This design was run with modified .lib files in place of the original ASAP7 PDK's. Gate delays, capacitances and power were changed (see the excerpt below), so these are not the results of the original ASAP7. The PDK's .lef, .gds and wire RC files are unchanged.

### config.mk
export PLATFORM = asap7
export DESIGN_NAME = sim_harness_ctrl
export DESIGN_NICKNAME = d
export VERILOG_FILES = /design/src/rtl/sim_harness_pkg.sv /design/src/rtl/sim_harness_reset_sync.sv /design/src/rtl/sim_harness_ctrl.sv
export SDC_FILE = /design/constraint.sdc
export NUM_CORES = 1
export LEC_CHECK = 0
export ABC_CLOCK_PERIOD_IN_PS = 290
export BUFFER_PORTS_ARGS = -buffer_cell BUFx4_ASAP7_75t_R
export CAP_MARGIN = 15
export CORE_ASPECT_RATIO = 1.4
export CORE_MARGIN = 1
export CORE_UTILIZATION = 30
export CORNER = TC
export DETAILED_ROUTE_END_ITERATION = 8
export PLACE_DENSITY_LB_ADDON = 0.3
export SYNTH_ARGS = -nofsm -noshare
export SYNTH_HDL_FRONTEND = slang
export SYNTH_SLANG_ARGS = --single-unit
export TC_NLDM_LIB_FILES = /design/modified/asap7sc7p5t_AO_RVT_TT_nldm_211120.lib /design/modified/asap7sc7p5t_INVBUF_RVT_TT_nldm_220122.lib /design/modified/asap7sc7p5t_OA_RVT_TT_nldm_211120.lib /design/modified/asap7sc7p5t_SIMPLE_RVT_TT_nldm_211120.lib /design/modified/asap7sc7p5t_SEQ_RVT_TT_nldm_220123.lib
### constraint.sdc
# times in ps, capacitances in fF
create_clock -name clock -period 290 [get_ports clock]
set_clock_uncertainty 15 [all_clocks]
set_input_delay 58 -clock clock [delete_from_list [all_inputs] [get_ports clock]]
set_output_delay 58 -clock clock [all_outputs]
set_load 1 [all_outputs]
### src/rtl/sim_harness_pkg.sv
// rtl/sim_harness_pkg.sv - shared state encoding and exit codes for the simulation harness controller
package sim_harness_pkg;

   typedef enum logic [1:0] {
      HOLD    = 2'd0,
      RUN     = 2'd1,
      DONE    = 2'd2,
      TIMEOUT = 2'd3
   } state_t;

   localparam logic [7:0] EXIT_TIMEOUT = 8'hFF;
   localparam logic [7:0] EXIT_PASS    = 8'h00;

   // A zero-length reset hold still needs one HOLD cycle to leave reset cleanly.
   function automatic int hold_len(input int n);
      return (n < 1) ? 1 : n;
   endfunction

endpackage

### src/rtl/sim_harness_reset_sync.sv
// rtl/sim_harness_reset_sync.sv - 2-flop async-assert / sync-deassert reset synchronizer
module reset_sync (
   input  logic clock,
   input  logic reset_n,
   output logic rst_n
);

   logic meta;

   always_ff @(posedge clock or negedge reset_n) begin
      if (!reset_n) begin
         meta  <= 1'b0;
         rst_n <= 1'b0;
      end else begin
         meta  <= 1'b1;
         rst_n <= meta;
      end
   end

endmodule

### src/rtl/sim_harness_ctrl.sv
// rtl/sim_harness_ctrl.sv - sequences DUT reset, counts run cycles, watchdog and done handshake
// Optional heartbeat output enabled by defining HARNESS_HEARTBEAT_EN.
module sim_harness_ctrl
   import sim_harness_pkg::*;
#(
   parameter int RESET_CYCLES   = 5,
   parameter int TIMEOUT_CYCLES = 1000000,
   parameter int CNT_W          = 32,
   parameter int HB_LOG2        = 16
) (
   input  logic             clock,
   input  logic             reset_n,
   output logic             dut_reset,
   input  logic             dut_done_valid,
   input  logic [7:0]       dut_done_code,
   output logic             dut_done_ready,
   output logic [CNT_W-1:0] cycle_count,
   output logic             finish,
   output logic             pass,
   output logic [7:0]       exit_code
`ifdef HARNESS_HEARTBEAT_EN
   ,
   output logic             heartbeat
`endif
);

   localparam int                HOLD_N       = hold_len(RESET_CYCLES);
   localparam int                HOLD_W       = (HOLD_N > 1) ? $clog2(HOLD_N) : 1;
   localparam logic [HOLD_W-1:0] HOLD_LAST    = HOLD_W'(HOLD_N - 1);
   localparam bit                TIMEOUT_EN   = (TIMEOUT_CYCLES != 0);
   localparam logic [CNT_W-1:0]  TIMEOUT_LAST = TIMEOUT_EN ? CNT_W'(TIMEOUT_CYCLES - 1) : '0;

   if (HB_LOG2 < 1 || HB_LOG2 > CNT_W) begin : g_bad_hb
      $error("HB_LOG2 must be in 1..CNT_W");
   end

   logic              rst_n;
   state_t            state;
   state_t            state_next;
   logic [HOLD_W-1:0] hold_cnt;
   logic              fire;
   logic              timeout_hit;
   logic              cnt_sat;

   reset_sync u_reset_sync (
      .clock   (clock),
      .reset_n (reset_n),
      .rst_n   (rst_n)
   );

   assign cnt_sat = &cycle_count;

   always_comb begin
      state_next  = state;
      fire        = (state == RUN) && dut_done_valid && dut_done_ready;
      timeout_hit = TIMEOUT_EN && (state == RUN) && (cycle_count == TIMEOUT_LAST);
      case (state)
         HOLD: begin
            if (hold_cnt == HOLD_LAST) state_next = RUN;
         end
         RUN: begin
            // Handshake takes priority over the watchdog on the same cycle.
            if (fire)             state_next = DONE;
            else if (timeout_hit) state_next = TIMEOUT;
         end
         default: state_next = state;
      endcase
   end

   always_ff @(posedge clock or negedge rst_n) begin
      if (!rst_n) begin
         state          <= HOLD;
         hold_cnt       <= '0;
         dut_reset      <= 1'b1;
         dut_done_ready <= 1'b0;
         cycle_count    <= '0;
         finish         <= 1'b0;
         pass           <= 1'b0;
         exit_code      <= '0;
      end else begin
         state          <= state_next;
         // Registered decode of the next state keeps these glitch-free toward the DUT.
         dut_reset      <= (state_next == HOLD);
         dut_done_ready <= (state_next == RUN);
         if (state == HOLD && hold_cnt != HOLD_LAST) hold_cnt <= hold_cnt + HOLD_W'(1);
         if (state == RUN && !cnt_sat) cycle_count <= cycle_count + CNT_W'(1);
         if (fire) begin
            finish    <= 1'b1;
            pass      <= (dut_done_code == EXIT_PASS);
            exit_code <= dut_done_code;
         end else if (timeout_hit) begin
            finish    <= 1'b1;
            pass      <= 1'b0;
            exit_code <= EXIT_TIMEOUT;
         end
      end
   end

`ifdef HARNESS_HEARTBEAT_EN
   logic [CNT_W-1:0] cnt_inc;

   assign cnt_inc = cycle_count + CNT_W'(1);

   // Pulse lines up with the cycle in which cycle_count shows the wrapped value.
   always_ff @(posedge clock or negedge rst_n) begin
      if (!rst_n) begin
         heartbeat <= 1'b0;
      end else begin
         heartbeat <= (state == RUN) && (state_next == RUN) && !cnt_sat &&
                      (cnt_inc[HB_LOG2-1:0] == '0);
      end
   end
`endif

endmodule

### asap7_excerpts/config.mk
# From asap7/config.mk (excerpt)
# The design's config.mk overrides what is set with ?=.
export DONT_USE_CELLS          = *x1p*_ASAP7* *xp*_ASAP7*
export DONT_USE_CELLS          += SDF* ICG*
export IO_PLACER_H             ?= M4
export IO_PLACER_V             ?= M5
export MIN_ROUTING_LAYER       ?= M2
export MIN_CLK_ROUTING_LAYER   ?= M4
export MAX_ROUTING_LAYER       ?= M7
### asap7_excerpts/tech.lef
# From asap7/lef/asap7_tech_1x_201209.lef (excerpt)
LAYER M1
  TYPE ROUTING ;
  DIRECTION VERTICAL ;
  PITCH 0.036 ;
  WIDTH 0.018 ;
END M1
LAYER M2
  TYPE ROUTING ;
  DIRECTION HORIZONTAL ;
  WIDTH 0.018 ;
  PITCH 0.045 0.036 ;
END M2
LAYER M3
  TYPE ROUTING ;
  DIRECTION VERTICAL ;
  PITCH 0.036 ;
  WIDTH 0.018 ;
END M3
LAYER M4
  TYPE ROUTING ;
  DIRECTION HORIZONTAL ;
  PITCH 0.048 ;
  WIDTH 0.024 ;
END M4
LAYER M5
  TYPE ROUTING ;
  DIRECTION VERTICAL ;
  PITCH 0.048 ;
  WIDTH 0.024 ;
END M5
LAYER M6
  TYPE ROUTING ;
  DIRECTION HORIZONTAL ;
  PITCH 0.064 ;
  WIDTH 0.032 ;
END M6
LAYER M7
  TYPE ROUTING ;
  DIRECTION VERTICAL ;
  PITCH 0.064 ;
  WIDTH 0.032 ;
  TYPE ROUTING ;
  DIRECTION VERTICAL ;
END M7
# From asap7/lef/asap7sc7p5t_28_R_1x_220121a.lef (excerpt)
SITE asap7sc7p5t
  CLASS CORE ;
  SIZE 0.054 BY 0.270 ;
END asap7sc7p5t
### asap7_excerpts/setRC.tcl
# From asap7/setRC.tcl (excerpt)
# kohm/um and fF/um, for estimates until the routed wires are extracted.
set_layer_rc -layer M2 -resistance 4.62311E-02 -capacitance 1.84542E-01
set_layer_rc -layer M3 -resistance 3.63251E-02 -capacitance 1.53955E-01
set_layer_rc -layer M4 -resistance 2.03083E-02 -capacitance 1.89434E-01
set_layer_rc -layer M5 -resistance 1.93005E-02 -capacitance 1.71593E-01
set_layer_rc -layer M6 -resistance 1.18619E-02 -capacitance 1.76146E-01
set_layer_rc -layer M7 -resistance 1.25311E-02 -capacitance 1.47030E-01
set_wire_rc -signal -resistance 3.23151E-02 -capacitance 1.73323E-01
set_wire_rc -clock -resistance 5.13971E-02 -capacitance 1.44549E-01
### asap7_excerpts/modified/cells.lib
/* modified .lib (not the original values) */
/* Excerpt of the modified library that the flow read. It holds, for a selection of cell families,
   the type with the most instances after synthesis (run 1). Some cells of the worst setup path
   after synthesis (run 1) are included. Delay tables are given for some arcs of that path, cut to
   the rows and columns near its slews and loads. Where several tables fit an arc's edges, the
   slowest sets its delay; tables that set no delay on this path are left out. The other tables are
   samples, cut to their first index points. Units and nominal conditions, the same in each file,
   are given once. Everything else is left out. */
/* /design/modified/asap7sc7p5t_AO_RVT_TT_nldm_211120.lib (modified) */
library (asap7sc7p5t_AO_RVT_TT_nldm_211120) {
  delay_model : table_lookup;
  capacitive_load_unit (1,ff);
  leakage_power_unit : "1pW";
  time_unit : "1ps";
  voltage_unit : "1V";
  input_threshold_pct_fall : 50;
  input_threshold_pct_rise : 50;
  nom_voltage : 0.7;
  output_threshold_pct_fall : 50;
  output_threshold_pct_rise : 50;
  slew_lower_threshold_pct_fall : 10;
  slew_lower_threshold_pct_rise : 10;
  slew_upper_threshold_pct_fall : 90;
  slew_upper_threshold_pct_rise : 90;
  lu_table_template (delay_template_7x7_x1) {
    variable_1 : input_net_transition;
    variable_2 : total_output_net_capacitance;
  }
  cell (AO21x1_ASAP7_75t_R) {
    area : 0.08748;
    leakage_power () {
      value : 134.68;
    }
    pin (Y) {
      direction : output;
      function : "(A1 * A2) + (B)";
      timing () {
        related_pin : "A1";
        timing_sense : positive_unate;
        timing_type : combinational;
        cell_rise (delay_template_7x7_x1) {
          index_1 ("5, 10");
          index_2 ("0.72, 1.44, 2.88");
          values ( \
            "11.6117, 13.8907, 18.032", \
            "12.3832, 14.6612, 18.7987" \
          );
        }
      }
    }
    pin (A1) {
      direction : input;
      capacitance : 0.517103;
    }
    pin (A2) {
      direction : input;
      capacitance : 0.530119;
    }
    pin (B) {
      direction : input;
      capacitance : 0.530785;
    }
  }
}
/* /design/modified/asap7sc7p5t_INVBUF_RVT_TT_nldm_220122.lib (modified) */
library (asap7sc7p5t_INVBUF_RVT_TT_nldm_211120) {
  lu_table_template (delay_template_7x7_x1) {
    variable_1 : input_net_transition;
    variable_2 : total_output_net_capacitance;
  }
  power_lut_template (power_template_7x7_x1) {
    variable_1 : input_transition_time;
    variable_2 : total_output_net_capacitance;
  }
  cell (BUFx2_ASAP7_75t_R) {
    area : 0.0729;
    leakage_power () {
      value : 173.261;
    }
    pin (Y) {
      direction : output;
      function : "A";
      timing () {
        related_pin : "A";
        timing_sense : positive_unate;
        timing_type : combinational;
        cell_rise (delay_template_7x7_x1) {
          index_1 ("5, 10");
          index_2 ("1.44, 2.88, 5.76");
          values ( \
            "19.1958, 22.9541, 29.7265", \
            "21.2108, 24.8901, 31.7866" \
          );
        }
      }
    }
    pin (A) {
      direction : input;
      capacitance : 0.45948;
    }
  }
  cell (INVx1_ASAP7_75t_R) {
    area : 0.04374;
    leakage_power () {
      value : 36.8343;
    }
    pin (Y) {
      direction : output;
      function : "!A";
      timing () {
        related_pin : "A";
        timing_sense : negative_unate;
        timing_type : combinational;
        cell_rise (delay_template_7x7_x1) {
          index_1 ("5, 10");
          index_2 ("0.72, 1.44");
          values ( \
            "6.63086, 9.4476", \
            "8.35139, 11.1513" \
          );
        }
      }
      internal_power () {
        related_pin : "A";
        rise_power (power_template_7x7_x1) {
          index_1 ("5, 10, 20");
          index_2 ("0.72, 1.44");
          values ( \
            "0.0875347, 0.089825", \
            "0.0836906, 0.0858514", \
            "0.0823428, 0.0837086" \
          );
        }
      }
    }
    pin (A) {
      direction : input;
      capacitance : 0.52074;
    }
  }
}
/* /design/modified/asap7sc7p5t_OA_RVT_TT_nldm_211120.lib (modified) */
library (asap7sc7p5t_OA_RVT_TT_nldm_211120) {
  lu_table_template (delay_template_7x7_x1) {
    variable_1 : input_net_transition;
    variable_2 : total_output_net_capacitance;
  }
  cell (OA22x2_ASAP7_75t_R) {
    area : 0.1458;
    leakage_power () {
      value : 190.833;
    }
    pin (Y) {
      direction : output;
      function : "(A1 * B1) + (A1 * B2) + (A2 * B1) + (A2 * B2)";
      timing () {
        related_pin : "A1";
        timing_sense : positive_unate;
        timing_type : combinational;
        cell_rise (delay_template_7x7_x1) {
          index_1 ("5, 10, 20");
          index_2 ("1.44, 2.88");
          values ( \
            "23.3998, 27.3302", \
            "24.9889, 28.9065", \
            "28.5733, 32.4808" \
          );
        }
      }
    }
    pin (A1) {
      direction : input;
      capacitance : 0.437788;
    }
    pin (A2) {
      direction : input;
      capacitance : 0.46869;
    }
    pin (B1) {
      direction : input;
      capacitance : 0.400122;
    }
    pin (B2) {
      direction : input;
      capacitance : 0.443727;
    }
  }
}
/* /design/modified/asap7sc7p5t_SIMPLE_RVT_TT_nldm_211120.lib (modified) */
library (asap7sc7p5t_SIMPLE_RVT_TT_nldm_211120) {
  lu_table_template (delay_template_7x7_x1) {
    variable_1 : input_net_transition;
    variable_2 : total_output_net_capacitance;
  }
  power_lut_template (power_template_7x7_x1) {
    variable_1 : input_transition_time;
    variable_2 : total_output_net_capacitance;
  }
  cell (AND4x1_ASAP7_75t_R) {
    area : 0.10206;
    leakage_power () {
      value : 108.711;
    }
    pin (Y) {
      direction : output;
      function : "(A * B * C * D)";
      timing () {
        related_pin : "A";
        timing_sense : positive_unate;
        timing_type : combinational;
        cell_rise (delay_template_7x7_x1) {
          index_1 ("5, 10");
          index_2 ("0.72, 1.44, 2.88");
          values ( \
            "24.8312, 28.7206, 35.3022", \
            "25.8955, 29.8181, 36.3512" \
          );
        }
      }
    }
    pin (A) {
      direction : input;
      capacitance : 0.588674;
    }
    pin (B) {
      direction : input;
      capacitance : 0.546996;
    }
    pin (C) {
      direction : input;
      capacitance : 0.543811;
    }
    pin (D) {
      direction : input;
      capacitance : 0.562101;
    }
  }
  cell (NAND2x1_ASAP7_75t_R) {
    area : 0.08748;
    leakage_power () {
      value : 93.0602;
    }
    pin (Y) {
      direction : output;
      function : "(!A) + (!B)";
      timing () {
        related_pin : "A";
        timing_sense : negative_unate;
        timing_type : combinational;
        cell_rise (delay_template_7x7_x1) {
          index_1 ("5, 10, 20");
          index_2 ("0.72, 1.44");
          values ( \
            "8.19791, 10.5396", \
            "9.55307, 11.9717", \
            "12.4431, 14.8161" \
          );
        }
      }
    }
    pin (A) {
      direction : input;
      capacitance : 0.70303;
    }
    pin (B) {
      direction : input;
      capacitance : 0.703135;
    }
  }
  cell (NOR2x1_ASAP7_75t_R) {
    area : 0.08748;
    leakage_power () {
      value : 51.6996;
    }
    pin (Y) {
      direction : output;
      function : "(!A * !B)";
      timing () {
        related_pin : "A";
        timing_sense : negative_unate;
        timing_type : combinational;
        cell_rise (delay_template_7x7_x1) {
          index_1 ("5, 10, 20");
          index_2 ("0.72, 1.44, 2.88");
          values ( \
            "6.83716, 8.90402, 12.9758", \
            "7.94484, 10.028, 14.1209", \
            "9.70351, 12.0216, 16.1364" \
          );
        }
      }
    }
    pin (A) {
      direction : input;
      capacitance : 0.821115;
    }
    pin (B) {
      direction : input;
      capacitance : 0.834088;
    }
  }
  cell (OR3x1_ASAP7_75t_R) {
    area : 0.08748;
    leakage_power () {
      value : 101.75;
    }
    pin (Y) {
      direction : output;
      function : "(A) + (B) + (C)";
    }
    pin (A) {
      direction : input;
      capacitance : 0.455462;
    }
    pin (B) {
      direction : input;
      capacitance : 0.425858;
    }
    pin (C) {
      direction : input;
      capacitance : 0.426078;
    }
  }
  cell (OR4x1_ASAP7_75t_R) {
    area : 0.10206;
    pin (Y) {
      direction : output;
      function : "(A) + (B) + (C) + (D)";
      timing () {
        related_pin : "A";
        timing_sense : positive_unate;
        timing_type : combinational;
        cell_fall (delay_template_7x7_x1) {
          index_1 ("40, 80, 160");
          index_2 ("0.72, 1.44");
          values ( \
            "36.5465, 40.1913", \
            "44.4085, 48.154", \
            "56.1208, 60.097" \
          );
        }
      }
    }
    pin (A) {
      direction : input;
      capacitance : 0.459055;
    }
    pin (B) {
      direction : input;
      capacitance : 0.424928;
    }
    pin (C) {
      direction : input;
      capacitance : 0.421788;
    }
    pin (D) {
      direction : input;
      capacitance : 0.436769;
    }
  }
  cell (OR5x1_ASAP7_75t_R) {
    area : 0.11664;
    pin (Y) {
      direction : output;
      function : "(A) + (B) + (C) + (D) + (E)";
      timing () {
        related_pin : "E";
        timing_sense : positive_unate;
        timing_type : combinational;
        cell_fall (delay_template_7x7_x1) {
          index_1 ("10, 20, 40");
          index_2 ("0.72, 1.44, 2.88, 5.76");
          values ( \
            "41.8771, 45.9459, 52.5032, 63.1783", \
            "43.5733, 47.6468, 54.1987, 64.8721", \
            "46.4809, 50.5667, 57.1093, 67.7813" \
          );
        }
      }
    }
    pin (A) {
      direction : input;
      capacitance : 0.397829;
    }
    pin (B) {
      direction : input;
      capacitance : 0.361644;
    }
    pin (C) {
      direction : input;
      capacitance : 0.360365;
    }
    pin (D) {
      direction : input;
      capacitance : 0.36085;
    }
    pin (E) {
      direction : input;
      capacitance : 0.389577;
    }
  }
  cell (TIEHIx1_ASAP7_75t_R) {
    area : 0.04374;
    leakage_power () {
      value : 0.648856;
    }
    pin (H) {
      direction : output;
      function : "1";
    }
  }
  cell (XNOR2x1_ASAP7_75t_R) {
    area : 0.17496;
    pin (Y) {
      direction : output;
      function : "(A * B) + (!A * !B)";
      timing () {
        related_pin : "B";
        timing_sense : negative_unate;
        timing_type : combinational;
        when : "!A";
        cell_rise (delay_template_7x7_x1) {
          index_1 ("10, 20");
          index_2 ("0.72, 1.44");
          values ( \
            "10.2375, 12.8412", \
            "12.4361, 15.2178" \
          );
        }
      }
    }
    pin (A) {
      direction : input;
      capacitance : 1.47397;
    }
    pin (B) {
      direction : input;
      capacitance : 1.47086;
    }
  }
  cell (XNOR2x2_ASAP7_75t_R) {
    area : 0.16038;
    leakage_power () {
      value : 158.48;
    }
    pin (Y) {
      direction : output;
      function : "(A * B) + (!A * !B)";
      internal_power () {
        related_pin : "B";
        when : "!A";
        rise_power (power_template_7x7_x1) {
          index_1 ("5, 10");
          index_2 ("1.44, 2.88");
          values ( \
            "0.430928, 0.437826", \
            "0.427444, 0.434056" \
          );
        }
      }
    }
    pin (A) {
      direction : input;
      capacitance : 0.943475;
    }
    pin (B) {
      direction : input;
      capacitance : 0.912138;
    }
  }
}
/* /design/modified/asap7sc7p5t_SEQ_RVT_TT_nldm_220123.lib (modified) */
library (asap7sc7p5t_SEQ_RVT_TT_nldm_220123) {
  lu_table_template (delay_template_7x7) {
    variable_1 : input_net_transition;
    variable_2 : total_output_net_capacitance;
  }
  power_lut_template (passive_power_template_7x1) {
    variable_1 : input_transition_time;
  }
  cell (DFFASRHQNx1_ASAP7_75t_R) {
    area : 0.37908;
    leakage_power () {
      value : 253.928;
    }
    pin (QN) {
      direction : output;
      function : "IQN";
      timing () {
        related_pin : "CLK";
        timing_sense : non_unate;
        timing_type : rising_edge;
        cell_fall (delay_template_7x7) {
          index_1 ("5, 10, 20");
          index_2 ("2.88, 5.76");
          values ( \
            "59.8223, 71.7743", \
            "61.3614, 73.3133", \
            "64.3525, 76.3066" \
          );
        }
      }
    }
    pin (CLK) {
      direction : input;
      capacitance : 0.425867;
      internal_power () {
        when : "(!D * !RESETN * !SETN * !QN)";
        rise_power (passive_power_template_7x1) {
          index_1 ("5, 10");
          values ( \
            "0.20026, 0.198081" \
          );
        }
      }
    }
    pin (D) {
      direction : input;
      capacitance : 0.516745;
    }
    pin (RESETN) {
      direction : input;
      capacitance : 0.680607;
    }
    pin (SETN) {
      direction : input;
      capacitance : 0.993094;
    }
    ff (IQN,IQNN) {
      clear : "!SETN";
      clocked_on : "CLK";
      next_state : "!D";
      preset : "!RESETN";
    }
  }
}
Results with the modified .lib:
The excerpt's cells in the synthesized netlist (run 1)
Instances and area: INVx1 (count 54, area 2.362 um2); DFFASRHQNx1 (count 51, area 19.333 um2); OR3x1 (count 19, area 1.662 um2); XNOR2x2 (count 17, area 2.726 um2); OR4x1 (count 16, area 1.633 um2); NOR2x1 (count 11, area 0.962 um2); OR5x1 (count 9, area 1.050 um2); AND4x1 (count 9, area 0.919 um2); OA22x2 (count 8, area 1.166 um2); BUFx2 (count 7, area 0.510 um2); AO21x1 (count 5, area 0.437 um2); NAND2x1 (count 4, area 0.350 um2); XNOR2x1 (count 2, area 0.350 um2); TIEHIx1 (count 1, area 0.044 um2); other types (15) (count 44, area 4.986 um2); all cells (count 257, area 38.491 um2).

Cell delays on the worst setup path before layout (run 1)
No wires, ideal clock.

Path kind: register -> register. Launch clock arrival: 0.0 ps.

Arc by arc: DFFASRHQNx1 (pins CLK -> QN, transitions rise -> fall, input transition 0.0 ps, output load 4.13 fF, cell delay 63.5 ps); OR4x1 (pins A -> Y, transitions fall -> fall, input transition 41.0 ps, output load 1.34 fF, cell delay 39.9 ps); OR5x1 (pins E -> Y, transitions fall -> fall, input transition 16.9 ps, output load 1.22 fF, cell delay 45.9 ps); OR5x1 (pins E -> Y, transitions fall -> fall, input transition 18.0 ps, output load 2.95 fF, cell delay 54.1 ps); OR5x1 (pins E -> Y, transitions fall -> fall, input transition 28.7 ps, output load 1.47 fF, cell delay 49.1 ps); XNOR2x1 (pins B -> Y, transitions fall -> rise, input transition 19.7 ps, output load 0.52 fF, cell delay 11.6 ps).

Data arrival time: 263.9 ps. Data required time: 254.8 ps. Slack: -9.1 ps.

Results with the modified .lib:
==> impl_metrics.json, run 1 <==
{
  "outcome": "complete, no violations",
  "crit_path_end_kind": "flip-flop",
  "grt_start_max_net_pins": 29,
  "postRouteAntennaNets": 0,
  "numClockSinks": 51,
  "leakage_power_of_the_design_nw": 45.0,
  "synth.avg_cell_area_sq_um": 0.150,
  "rsz0062_at_grt": "yes",
  "cp_startpoint_kind": "flip-flop",
  "cts_made_buffers": 5,
  "worst_ep_required_time_ps": 325,
  "gp_routability_congestion": 0.590,
  "final-setup-viol-count": 0,
  "clk_pin_slew_worst_paths_ps": 34,
  "crit_slowest_cell": "DFFASRHQNx1_ASAP7_75t_R",
  "min-delay-path-class": "in2reg",
  "synth_seq_cells": 51,
  "layout_commonest_cell": "BUFx4_ASAP7_75t_R",
  "final_cell_mix": "BUFx4_ASAP7_75t_R (59), INVx1_ASAP7_75t_R (53), TIEHIx1_ASAP7_75t_R (52)",
  "design.core.area_sq_um": 126,
  "cpPeakStageDelay_ps": 63,
  "slew_violations": 0,
  "crit_path_frequent_cell": "OR5x1_ASAP7_75t_R",
  "dr_wl_m4_um": 62,
  "filler_cell_count": 654,
  "drt_drc_violations_left": 0,
  "grt_pass1_vias": 2646,
  "hp-start": "dut_done_code[2]",
  "critical_path_class": "reg2reg",
  "insertion_delay_ps": 67,
  "detailed_placer_s_ending_hpwl_um": 656,
  "synth_cells": 257,
  "drive_gt1_share_pct": 35.9,
  "initial_standard_cell_utilization_of_the_core_pct": 30.6,
  "finish.net_count": 403,
  "total_power_mw": 0.435,
  "grt_overflow_total": 0,
  "p_per_area_mw_per_mm2": 8310,
  "maxCapViolations": 0,
  "r2r-start": "cycle_count[11]",
  "highest_metal_layer_with_signal_wires": "M5",
  "layout_setup_ws_ps": 4.73,
  "final.min_clock_period_ps": 285,
  "worst_path_cell_chain": "OR4x1 > OR5x1 > OR5x1 > OR5x1 > XNOR2x1",
  "design.die.area_sq_um": 178,
  "first_iter_violations": 59,
  "tritoncts": "built",
  "wirelength_um": 811,
  "die-width_um": 11.6,
  "die-height_um": 15.4,
  "ctsRootBufferMaster": "BUFx4_ASAP7_75t_R",
  "route.detailed.wl_per_inst_um": 1.65,
  "fp-row-count": 49,
  "worst_ep_arrival_time_ps": 321,
  "netlist-cell-type-count": 29,
  "syn-cell-area_sq_um": 38.5,
  "critical_path_peak_fanout": 6,
  "regArea_sq_um": 19.3,
  "maximum_frequency_from_static_timing_analysis_mhz": 3510,
  "maxSlewHeadroom_pct": 65.5,
  "worst-slew-pin-transition_ps": 110,
  "yosysSeqAreaShare_pct": 50.2,
  "dpl_worst_slack_ps": 2.39,
  "floorplan.io_pins": 55,
  "via_count": 2807,
  "r2r_end": "cycle_count[30]",
  "detailedRoute.firstPassIterationCount": 4,
  "max-clock-path-buffers": 2,
  "route.detailed.vias_per_inst": 5.72,
  "power.ir.vdd_worst_mv": 3.42,
  "holdPathEnd": "pass",
  "worstPathBufferInverterCount": 0,
  "multiInputGateArea_sq_um": 16.1,
  "post-route-period-util_pct": 98.4,
  "m2_length_um": 299,
  "dr_wl_m3_um": 425,
  "rrSetupSlack_ps": 5,
  "area_growth_pct": 35.9,
  "ys.warnings.count": 1,
  "setup_tns_ps": 0,
  "cts_max_level": 2,
  "buffer_ports.inserted": 54,
  "antenna_diode_count": 0,
  "grt_usage_pct": 5.76,
  "whs_path_depth": 3,
  "grt_first_pass_wirelength_mm": 1.33,
  "timing.critical_path.max_delay_family": "simple AND/OR/NAND/NOR gates",
  "r2r_cells": 5,
  "finalHoldViolations": 0
}
[synthesized netlist by cell type, drive strengths merged]
cell / n / area, sq um
OA22: 8 / 1.17
AO21: 5 / 0.437
NOR3: 5 / 0.802
OR2: 4 / 0.379
AND4: 10 / 1.04
OAI21: 2 / 0.233
NAND2: 4 / 0.350
AND5: 2 / 0.233
INV: 54 / 2.36
AOI211: 1 / 0.175
DFFASRHQN: 51 / 19.3
BUF: 9 / 0.685
OR4: 18 / 1.87
OR5: 9 / 1.05
NOR2: 11 / 0.962
OR3: 19 / 1.66
TIEHI: 1 / 0.0437
AND2: 4 / 0.350
AO211: 1 / 0.233
AOI21: 3 / 0.350
AOI22: 2 / 0.292
AND3: 8 / 0.700
OA21: 7 / 0.714
XNOR2: 19 / 3.08
[worst max path at each step]
stage	start	to	slack [ps]	depth (start not counted)
after floorplan	cycle_count[8]	cycle_count[30]	0.7	5
after global placement	cycle_count[11]	cycle_count[30]	4	5
after detailed placement	cycle_count[11]	exit_code[3]	2	6
after CTS	cycle_count[11]	cycle_count[30]	3	5
after global routing	cycle_count[11]	cycle_count[30]	-3	5
final	cycle_count[11]	cycle_count[30]	5	5
[per-layer routing]
| layer | up-vias | global-route usage, % |
|---|---|---|
| M1 | 1082 | - |
| M2 | 1556 | 12.0 |
| M3 | 141 | 12.3 |
| M4 | 28 | 1.94 |
| M5 | 0 | 1.67 |
| M6 | 0 | 0 |
| M7 | - | 0 |
[state kept, by name (all words and copies together), names as in the netlist, 2 cells and up]
register	flops
cycle_count	32
exit_code	8
hold_cnt	3
state	2
[cell type report]
class / instances / share of cell area [%]
clock buffer: 5 / 0.975
multi-input combinational: 142 / 30.8
tap: 98 / 5.46
tie: 52 / 4.35
sequential: 51 / 36.9
inverter: 54 / 4.54
timing repair buffer: 86 / 15.9
clock inverter: 3 / 1.03
[through the flow]
stage	hold slack [ps]	std cells	cell area (sq um)	util [%]
2_1_floorplan	24.2	308	40.7	-
4_1_cts	4.57	491	52.3	41.6
5_1_grt	1.43	491	52.3	41.6
3_3_place_gp	26.6	481	51.1	40.6
6_report	5.91	491	52.3	41.6
3_5_place_dp	27.5	481	51.1	40.6
[timing repair]
action	4_1_cts	5_1_grt
hold buffers	2	0
hold endpoints to repair	2	0
pin swaps	4	1
endpoints found under the setup margin	1	8
gates resized for setup	1	1
setup buffers	0	0
[logic make-up (layout without fill, tap and decap cells)]
group           after synthesis  count (layout)  share of synthesized area [%]
simple gates                 94              94                           24.4
buf+inv                      63             148                           7.92
flops                        51              51                           50.2
compound gates               29              29                           9.36
xor+xnor                     19              19                           7.99
other cells                   1              52                          0.114
[power breakdown]
| part | total [mW] | switching (mW) | internal [mW] |
|---|---|---|---|
| Combinational | 0.171 | 0.0771 | 0.0941 |
| Sequential | 0.166 | 0.0142 | 0.151 |
| Clock | 0.0982 | 0.0693 | 0.0289 |
[tightest hold or removal path, stage by stage]
cell,delay [ps]
BUFx4_ASAP7_75t_R,22
OR3x1_ASAP7_75t_R,15
OAI21x1_ASAP7_75t_R,8
(Power assumes the default switching activity.)
==> inputs of run 2 (changes only) <==
--- a/config.mk
+++ b/config.mk
@@ -14,6 +14,7 @@
 export CORNER = TC
 export DETAILED_ROUTE_END_ITERATION = 8
 export PLACE_DENSITY_LB_ADDON = 0.3
+export RECOVER_POWER = 100
 export SYNTH_ARGS = -nofsm -noshare
 export SYNTH_HDL_FRONTEND = slang
 export SYNTH_SLANG_ARGS = --single-unit
Results with the modified .lib:
==> run 2 against run 1 <==
Effect of this change: sequential cell count unchanged; global-route usage unchanged; sequential power about the same; combinational power about the same; clock-buffer cell count unchanged; highest routed layer unchanged.
==> impl_metrics.json, run 2 (synthesis results as in run 1) <==
{
  "place_area_sq_um": 51.1,
  "outcome": "complete, no violations",
  "route.detailed.wl_per_inst_um": 1.66,
  "startpoint": "cycle_count[11]",
  "design.core.area_sq_um": 126,
  "drt_drc_violations_left": 0,
  "maxSlewHeadroom_pct": 33.9,
  "grt_start_max_net_pins": 29,
  "numClockSinks": 51,
  "crit_path_end_kind": "flip-flop",
  "multiInputGateArea_sq_um": 16.1,
  "cts_made_buffers": 5,
  "worst_ep_required_time_ps": 325,
  "via_count": 2824,
  "finalHoldViolations": 0,
  "final_area_sq_um": 51.9,
  "r2r-start": "cycle_count[11]",
  "design.die.area_sq_um": 178,
  "total_power_mw": 0.432,
  "floorplan.io_pins": 55,
  "grt_usage_pct": 5.76,
  "critical_path_class": "reg2reg",
  "post-route-period-util_pct": 98.1,
  "post-cts-setup-buffer-count": 0,
  "register_name_with_the_most_flops": "cycle_count",
  "worst-slew-pin-transition_ps": 212,
  "grt_first_pass_wirelength_mm": 1.33,
  "first_iter_violations": 59,
  "ctsRootBufferMaster": "BUFx4_ASAP7_75t_R",
  "buffer_ports.inserted": 54,
  "finish.net_count": 403,
  "insertion_delay_ps": 67,
  "initial_standard_cell_utilization_of_the_core_pct": 30.6,
  "cp_startpoint_kind": "flip-flop",
  "route.detailed.vias_per_inst": 5.75,
  "leakage_power_of_the_design_nw": 43.3,
  "grt_pass1_vias": 2646,
  "min-delay-path-class": "in2reg",
  "p_per_area_mw_per_mm2": 8310,
  "wirelength_um": 813,
  "tritoncts": "built",
  "worst_ep_arrival_time_ps": 320,
  "grt_overflow_total": 0,
  "clk_pin_slew_worst_paths_ps": 34,
  "detailed_placer_s_ending_hpwl_um": 656,
  "die-height_um": 15.4,
  "max-clock-path-buffers": 2,
  "final_cell_mix": "BUFx4_ASAP7_75t_R (59), INVx1_ASAP7_75t_R (54), TIEHIx1_ASAP7_75t_R (52)",
  "rsz0062_at_grt": "yes",
  "fp-row-count": 49,
  "power.ir.vdd_worst_mv": 3.40,
  "final-setup-viol-count": 0,
  "detailedRoute.firstPassIterationCount": 4,
  "hp-start": "dut_done_code[2]",
  "maximum_frequency_from_static_timing_analysis_mhz": 3520,
  "critical_path_peak_fanout": 6,
  "layout_commonest_cell": "BUFx4_ASAP7_75t_R",
  "largest_register_ffs": 32,
  "final.min_clock_period_ps": 284,
  "leading_registers_by_flop_count": "cycle_count (32), exit_code (8), hold_cnt (3)",
  "gp_routability_congestion": 0.590,
  "regArea_sq_um": 19.3,
  "filler_cell_count": 664,
  "antenna_diode_count": 0,
  "postRouteAntennaNets": 0,
  "area_growth_pct": 35.0,
  "fin_worst_hold_slack_ps": 5.61,
  "cts_max_level": 2,
  "slew_violations": 0,
  "maxCapViolations": 0,
  "die-width_um": 11.6,
  "drive_gt1_share_pct": 35.6
}
==> run 2: cell count changes in the layout (fill, tap and decap cells not counted) <==
cell and delta:
BUFx2_ASAP7_75t_R +21, BUFx3_ASAP7_75t_R -20, BUFx6f_ASAP7_75t_R -1, INVx1_ASAP7_75t_R +1, INVx2_ASAP7_75t_R -1
==> run 2: critical path: stages, from the launching register on <==
cell,delay [ps]
DFFASRHQNx1_ASAP7_75t_R,63
OR4x1_ASAP7_75t_R,37
OR5x1_ASAP7_75t_R,39
OR5x1_ASAP7_75t_R,56
OR5x1_ASAP7_75t_R,44
XNOR2x1_ASAP7_75t_R,12
==> run 2: area by class of cell <==
| class | instances | area share [%] |
|---|---|---|
| Clock buffer | 5 | 0.982 |
| Clock inverter | 3 | 1.04 |
| Inverter | 54 | 4.55 |
| Multi-Input combinational cell | 142 | 31.0 |
| Sequential cell | 51 | 37.2 |
| Tap cell | 98 | 5.50 |
| Tie cell | 52 | 4.38 |
| Timing Repair Buffer | 86 | 15.4 |
==> run 2: path summary, 6_finish.rpt <==
check	depth (start not counted)	slack [ps]	to
setup / recovery	5	6	cycle_count[30]
hold / removal	3	6	pass
setup reg to reg	5	6	cycle_count[30]
hold reg to reg	1	25	u_reset_sync.rst_n
max in group asynchronous	2	46	pass
min in group asynchronous	3	7	u_reset_sync.meta
==> run 2: per-layer routing <==
layer	wire [um]	share of wire, %	up-vias	track usage, %
M3	424	52	149	12.3
M7	0	0	-	0
M2	299	37	1567	12.0
M5	22	2.7	0	1.67
M1	-	-	1082	-
M6	0	0	0	0
M4	65	8.0	26	1.94
==> run 2: metrics by stage <==
stage | instances | util, % | setup WS [ps] | TNS [ps]
6_report | 491 | 41.3 | 5.63 | 0
5_1_grt | 491 | 41.3 | -2.85 | -2.85
4_1_cts | 491 | 41.6 | 2.94 | 0
3_5_place_dp | 481 | 40.6 | 2.39 | 0
3_3_place_gp | 481 | 40.6 | 4.44 | 0
2_1_floorplan | 308 | - | 0.730 | 0
==> run 2: timing repair <==
item | CTS | global route
hold endpoints to repair | 2 | 0
gates resized for setup | 1 | 1
endpoints found under the setup margin | 1 | 8
hold buffers | 2 | 0
pin swaps | 4 | 1
==> run 2: report_power, final <==
part	internal [mW]	switching [mW]
logic	0.0911	0.0768
registers	0.151	0.0139
clock network	0.0289	0.0695
==> inputs of run 3 (changes only) <==
--- a/config.mk
+++ b/config.mk
@@ -10,11 +10,11 @@
 export CAP_MARGIN = 15
 export CORE_ASPECT_RATIO = 1.4
 export CORE_MARGIN = 1
-export CORE_UTILIZATION = 30
+export CORE_UTILIZATION = 47
 export CORNER = TC
 export DETAILED_ROUTE_END_ITERATION = 8
 export PLACE_DENSITY_LB_ADDON = 0.3
-export RECOVER_POWER = 100
+export RECOVER_POWER = 50
 export SYNTH_ARGS = -nofsm -noshare
 export SYNTH_HDL_FRONTEND = slang
 export SYNTH_SLANG_ARGS = --single-unit
Results with the modified .lib:
==> run 3 against run 2 <==
Effect of this change: highest routed layer unchanged; largest cell class unchanged; worst hold slack better by 11 ps; core utilization up 24 points; combinational power about the same; critical path type unchanged; via count up 4.0%.
==> impl_metrics.json, run 3 (synthesis results as in run 1) <==
{
  "outcome": "complete, no violations",
  "worst_ep_required_time_ps": 327,
  "clk_pin_slew_worst_paths_ps": 51,
  "drt_drc_violations_left": 0,
  "design.core.area_sq_um": 80.2,
  "initial_standard_cell_utilization_of_the_core_pct": 48.0,
  "slew_violations": 0,
  "cp_startpoint_kind": "flip-flop",
  "detailedRoute.firstPassIterationCount": 2,
  "grt_pass1_vias": 2715,
  "grt_first_pass_wirelength_mm": 1.23,
  "floorplan.io_pins": 55,
  "finalCoreUtilization_pct": 64.9,
  "drive_gt1_share_pct": 37.4,
  "worst-slew-pin-transition_ps": 221,
  "route.detailed.vias_per_inst": 6.09,
  "tritoncts": "built",
  "final-setup-viol-count": 0,
  "ctsRootBufferMaster": "BUFx2_ASAP7_75t_R",
  "layout_setup_ws_ps": 5.19,
  "post-route-period-util_pct": 98.2,
  "grt_usage_pct": 7.91,
  "final.min_clock_period_ps": 285,
  "die-width_um": 9.65,
  "grt_start_max_net_pins": 30,
  "final_cell_mix": "INVx1_ASAP7_75t_R (54), BUFx4_ASAP7_75t_R (54), TIEHIx1_ASAP7_75t_R (52)",
  "buffer_ports.inserted": 54,
  "leading_registers_by_flop_count": "cycle_count (32), exit_code (8), hold_cnt (3)",
  "critical_path_class": "reg2reg",
  "rsz0062_at_grt": "yes",
  "antenna_diode_count": 0,
  "cts_made_buffers": 5,
  "max-clock-path-buffers": 2,
  "first_iter_violations": 24,
  "route.detailed.wl_per_inst_um": 1.59,
  "leakage_power_of_the_design_nw": 45.8,
  "maxCapViolations": 0,
  "crit_path_end_kind": "flip-flop",
  "final_area_sq_um": 52.1,
  "finalHoldViolations": 0,
  "cts_max_level": 2,
  "power.ir.vdd_worst_mv": 2.43,
  "detailed_placer_s_ending_hpwl_um": 597,
  "fp-row-count": 39,
  "insertion_delay_ps": 66,
  "die-height_um": 12.7,
  "min-delay-path-class": "in2reg",
  "register_name_with_the_most_flops": "cycle_count",
  "wirelength_um": 766,
  "maxSlewHeadroom_pct": 31.1,
  "postRouteAntennaNets": 0,
  "dpl_worst_slack_ps": 3.43,
  "grt_overflow_total": 0,
  "critical_path_peak_fanout": 11,
  "finish.net_count": 414,
  "maximum_frequency_from_static_timing_analysis_mhz": 3510,
  "place_area_sq_um": 50.3,
  "worst_ep_arrival_time_ps": 322,
  "numClockSinks": 51,
  "area_growth_pct": 35.2,
  "largest_register_ffs": 32,
  "via_count": 2936,
  "p_per_area_mw_per_mm2": 8020,
  "design.die.area_sq_um": 123,
  "rrSetupSlack_ps": 5,
  "gp_routability_congestion": 0.524
}
run 3: final timing paths:
path                                          from                  to  cells after the start
max in group asynchronous       u_reset_sync.rst_n     cycle_count[15]                      2
min in group asynchronous                  reset_n  u_reset_sync.rst_n                      4
worst min register to register   u_reset_sync.meta  u_reset_sync.rst_n                      1
worst min-delay path              dut_done_code[2]                pass                      4
worst max-delay path               cycle_count[10]        exit_code[6]                      6
worst max register to register     cycle_count[10]        exit_code[6]                      6
run 3: through the flow:
step / std cells / total power [mW] / hold WS, ps / setup TNS, ps
floorplan: 308 / 0.274 / 24.2 / 0
global placement: 459 / 0.338 / 26.8 / 0
detailed placement: 459 / 0.340 / 27.1 / 0
CTS: 471 / 0.422 / 0.651 / 0
global route: 482 / 0.438 / 11.5 / -6.40
finish: 482 / 0.418 / 16.6 / 0
run 3: report_power, final:
part / leakage [nW] / internal [mW] / switching (mW)
logic: 38.0 / 0.0934 / 0.0760
clock network: 0.654 / 0.0172 / 0.0652
registers: 7.07 / 0.151 / 0.0148
run 3: cell type report:
cell class / instances / area [sq um]
Tap cell: 78 / 2.27
Tie cell: 52 / 2.27
Clock buffer: 5 / 0.365
Multi-Input combinational cell: 142 / 16.1
Timing Repair Buffer: 97 / 9.08
Fill cell: 429 / 28.1
Sequential cell: 51 / 19.3
Inverter: 54 / 2.36
Clock inverter: 3 / 0.262
run 3: routing by layer:
metal / track usage, % / wire length [um] / up-vias
M1: - / - / 1104
M2: 16.5 / 253 / 1629
M3: 16.5 / 405 / 167
M4: 2.85 / 77 / 36
M5: 2.97 / 29 / 0
M6: 0 / 0 / 0
M7: 0 / 0 / -
run 3: timing repair:
action	CTS	global route
pin swaps	4	2
hold endpoints to repair	3	9
hold buffers	3	8
setup endpoints to repair	12	17
setup buffers	1	3
gates resized for setup	1	1
run 3: worst max-delay path, cell delays in order, from the launching register on:
cell                     delay (ps)
DFFASRHQNx1_ASAP7_75t_R          62
BUFx3_ASAP7_75t_R                28
AND4x2_ASAP7_75t_R               31
AND5x1_ASAP7_75t_R               38
AND5x1_ASAP7_75t_R               42
AO21x2_ASAP7_75t_R               25
OA22x2_ASAP7_75t_R               27
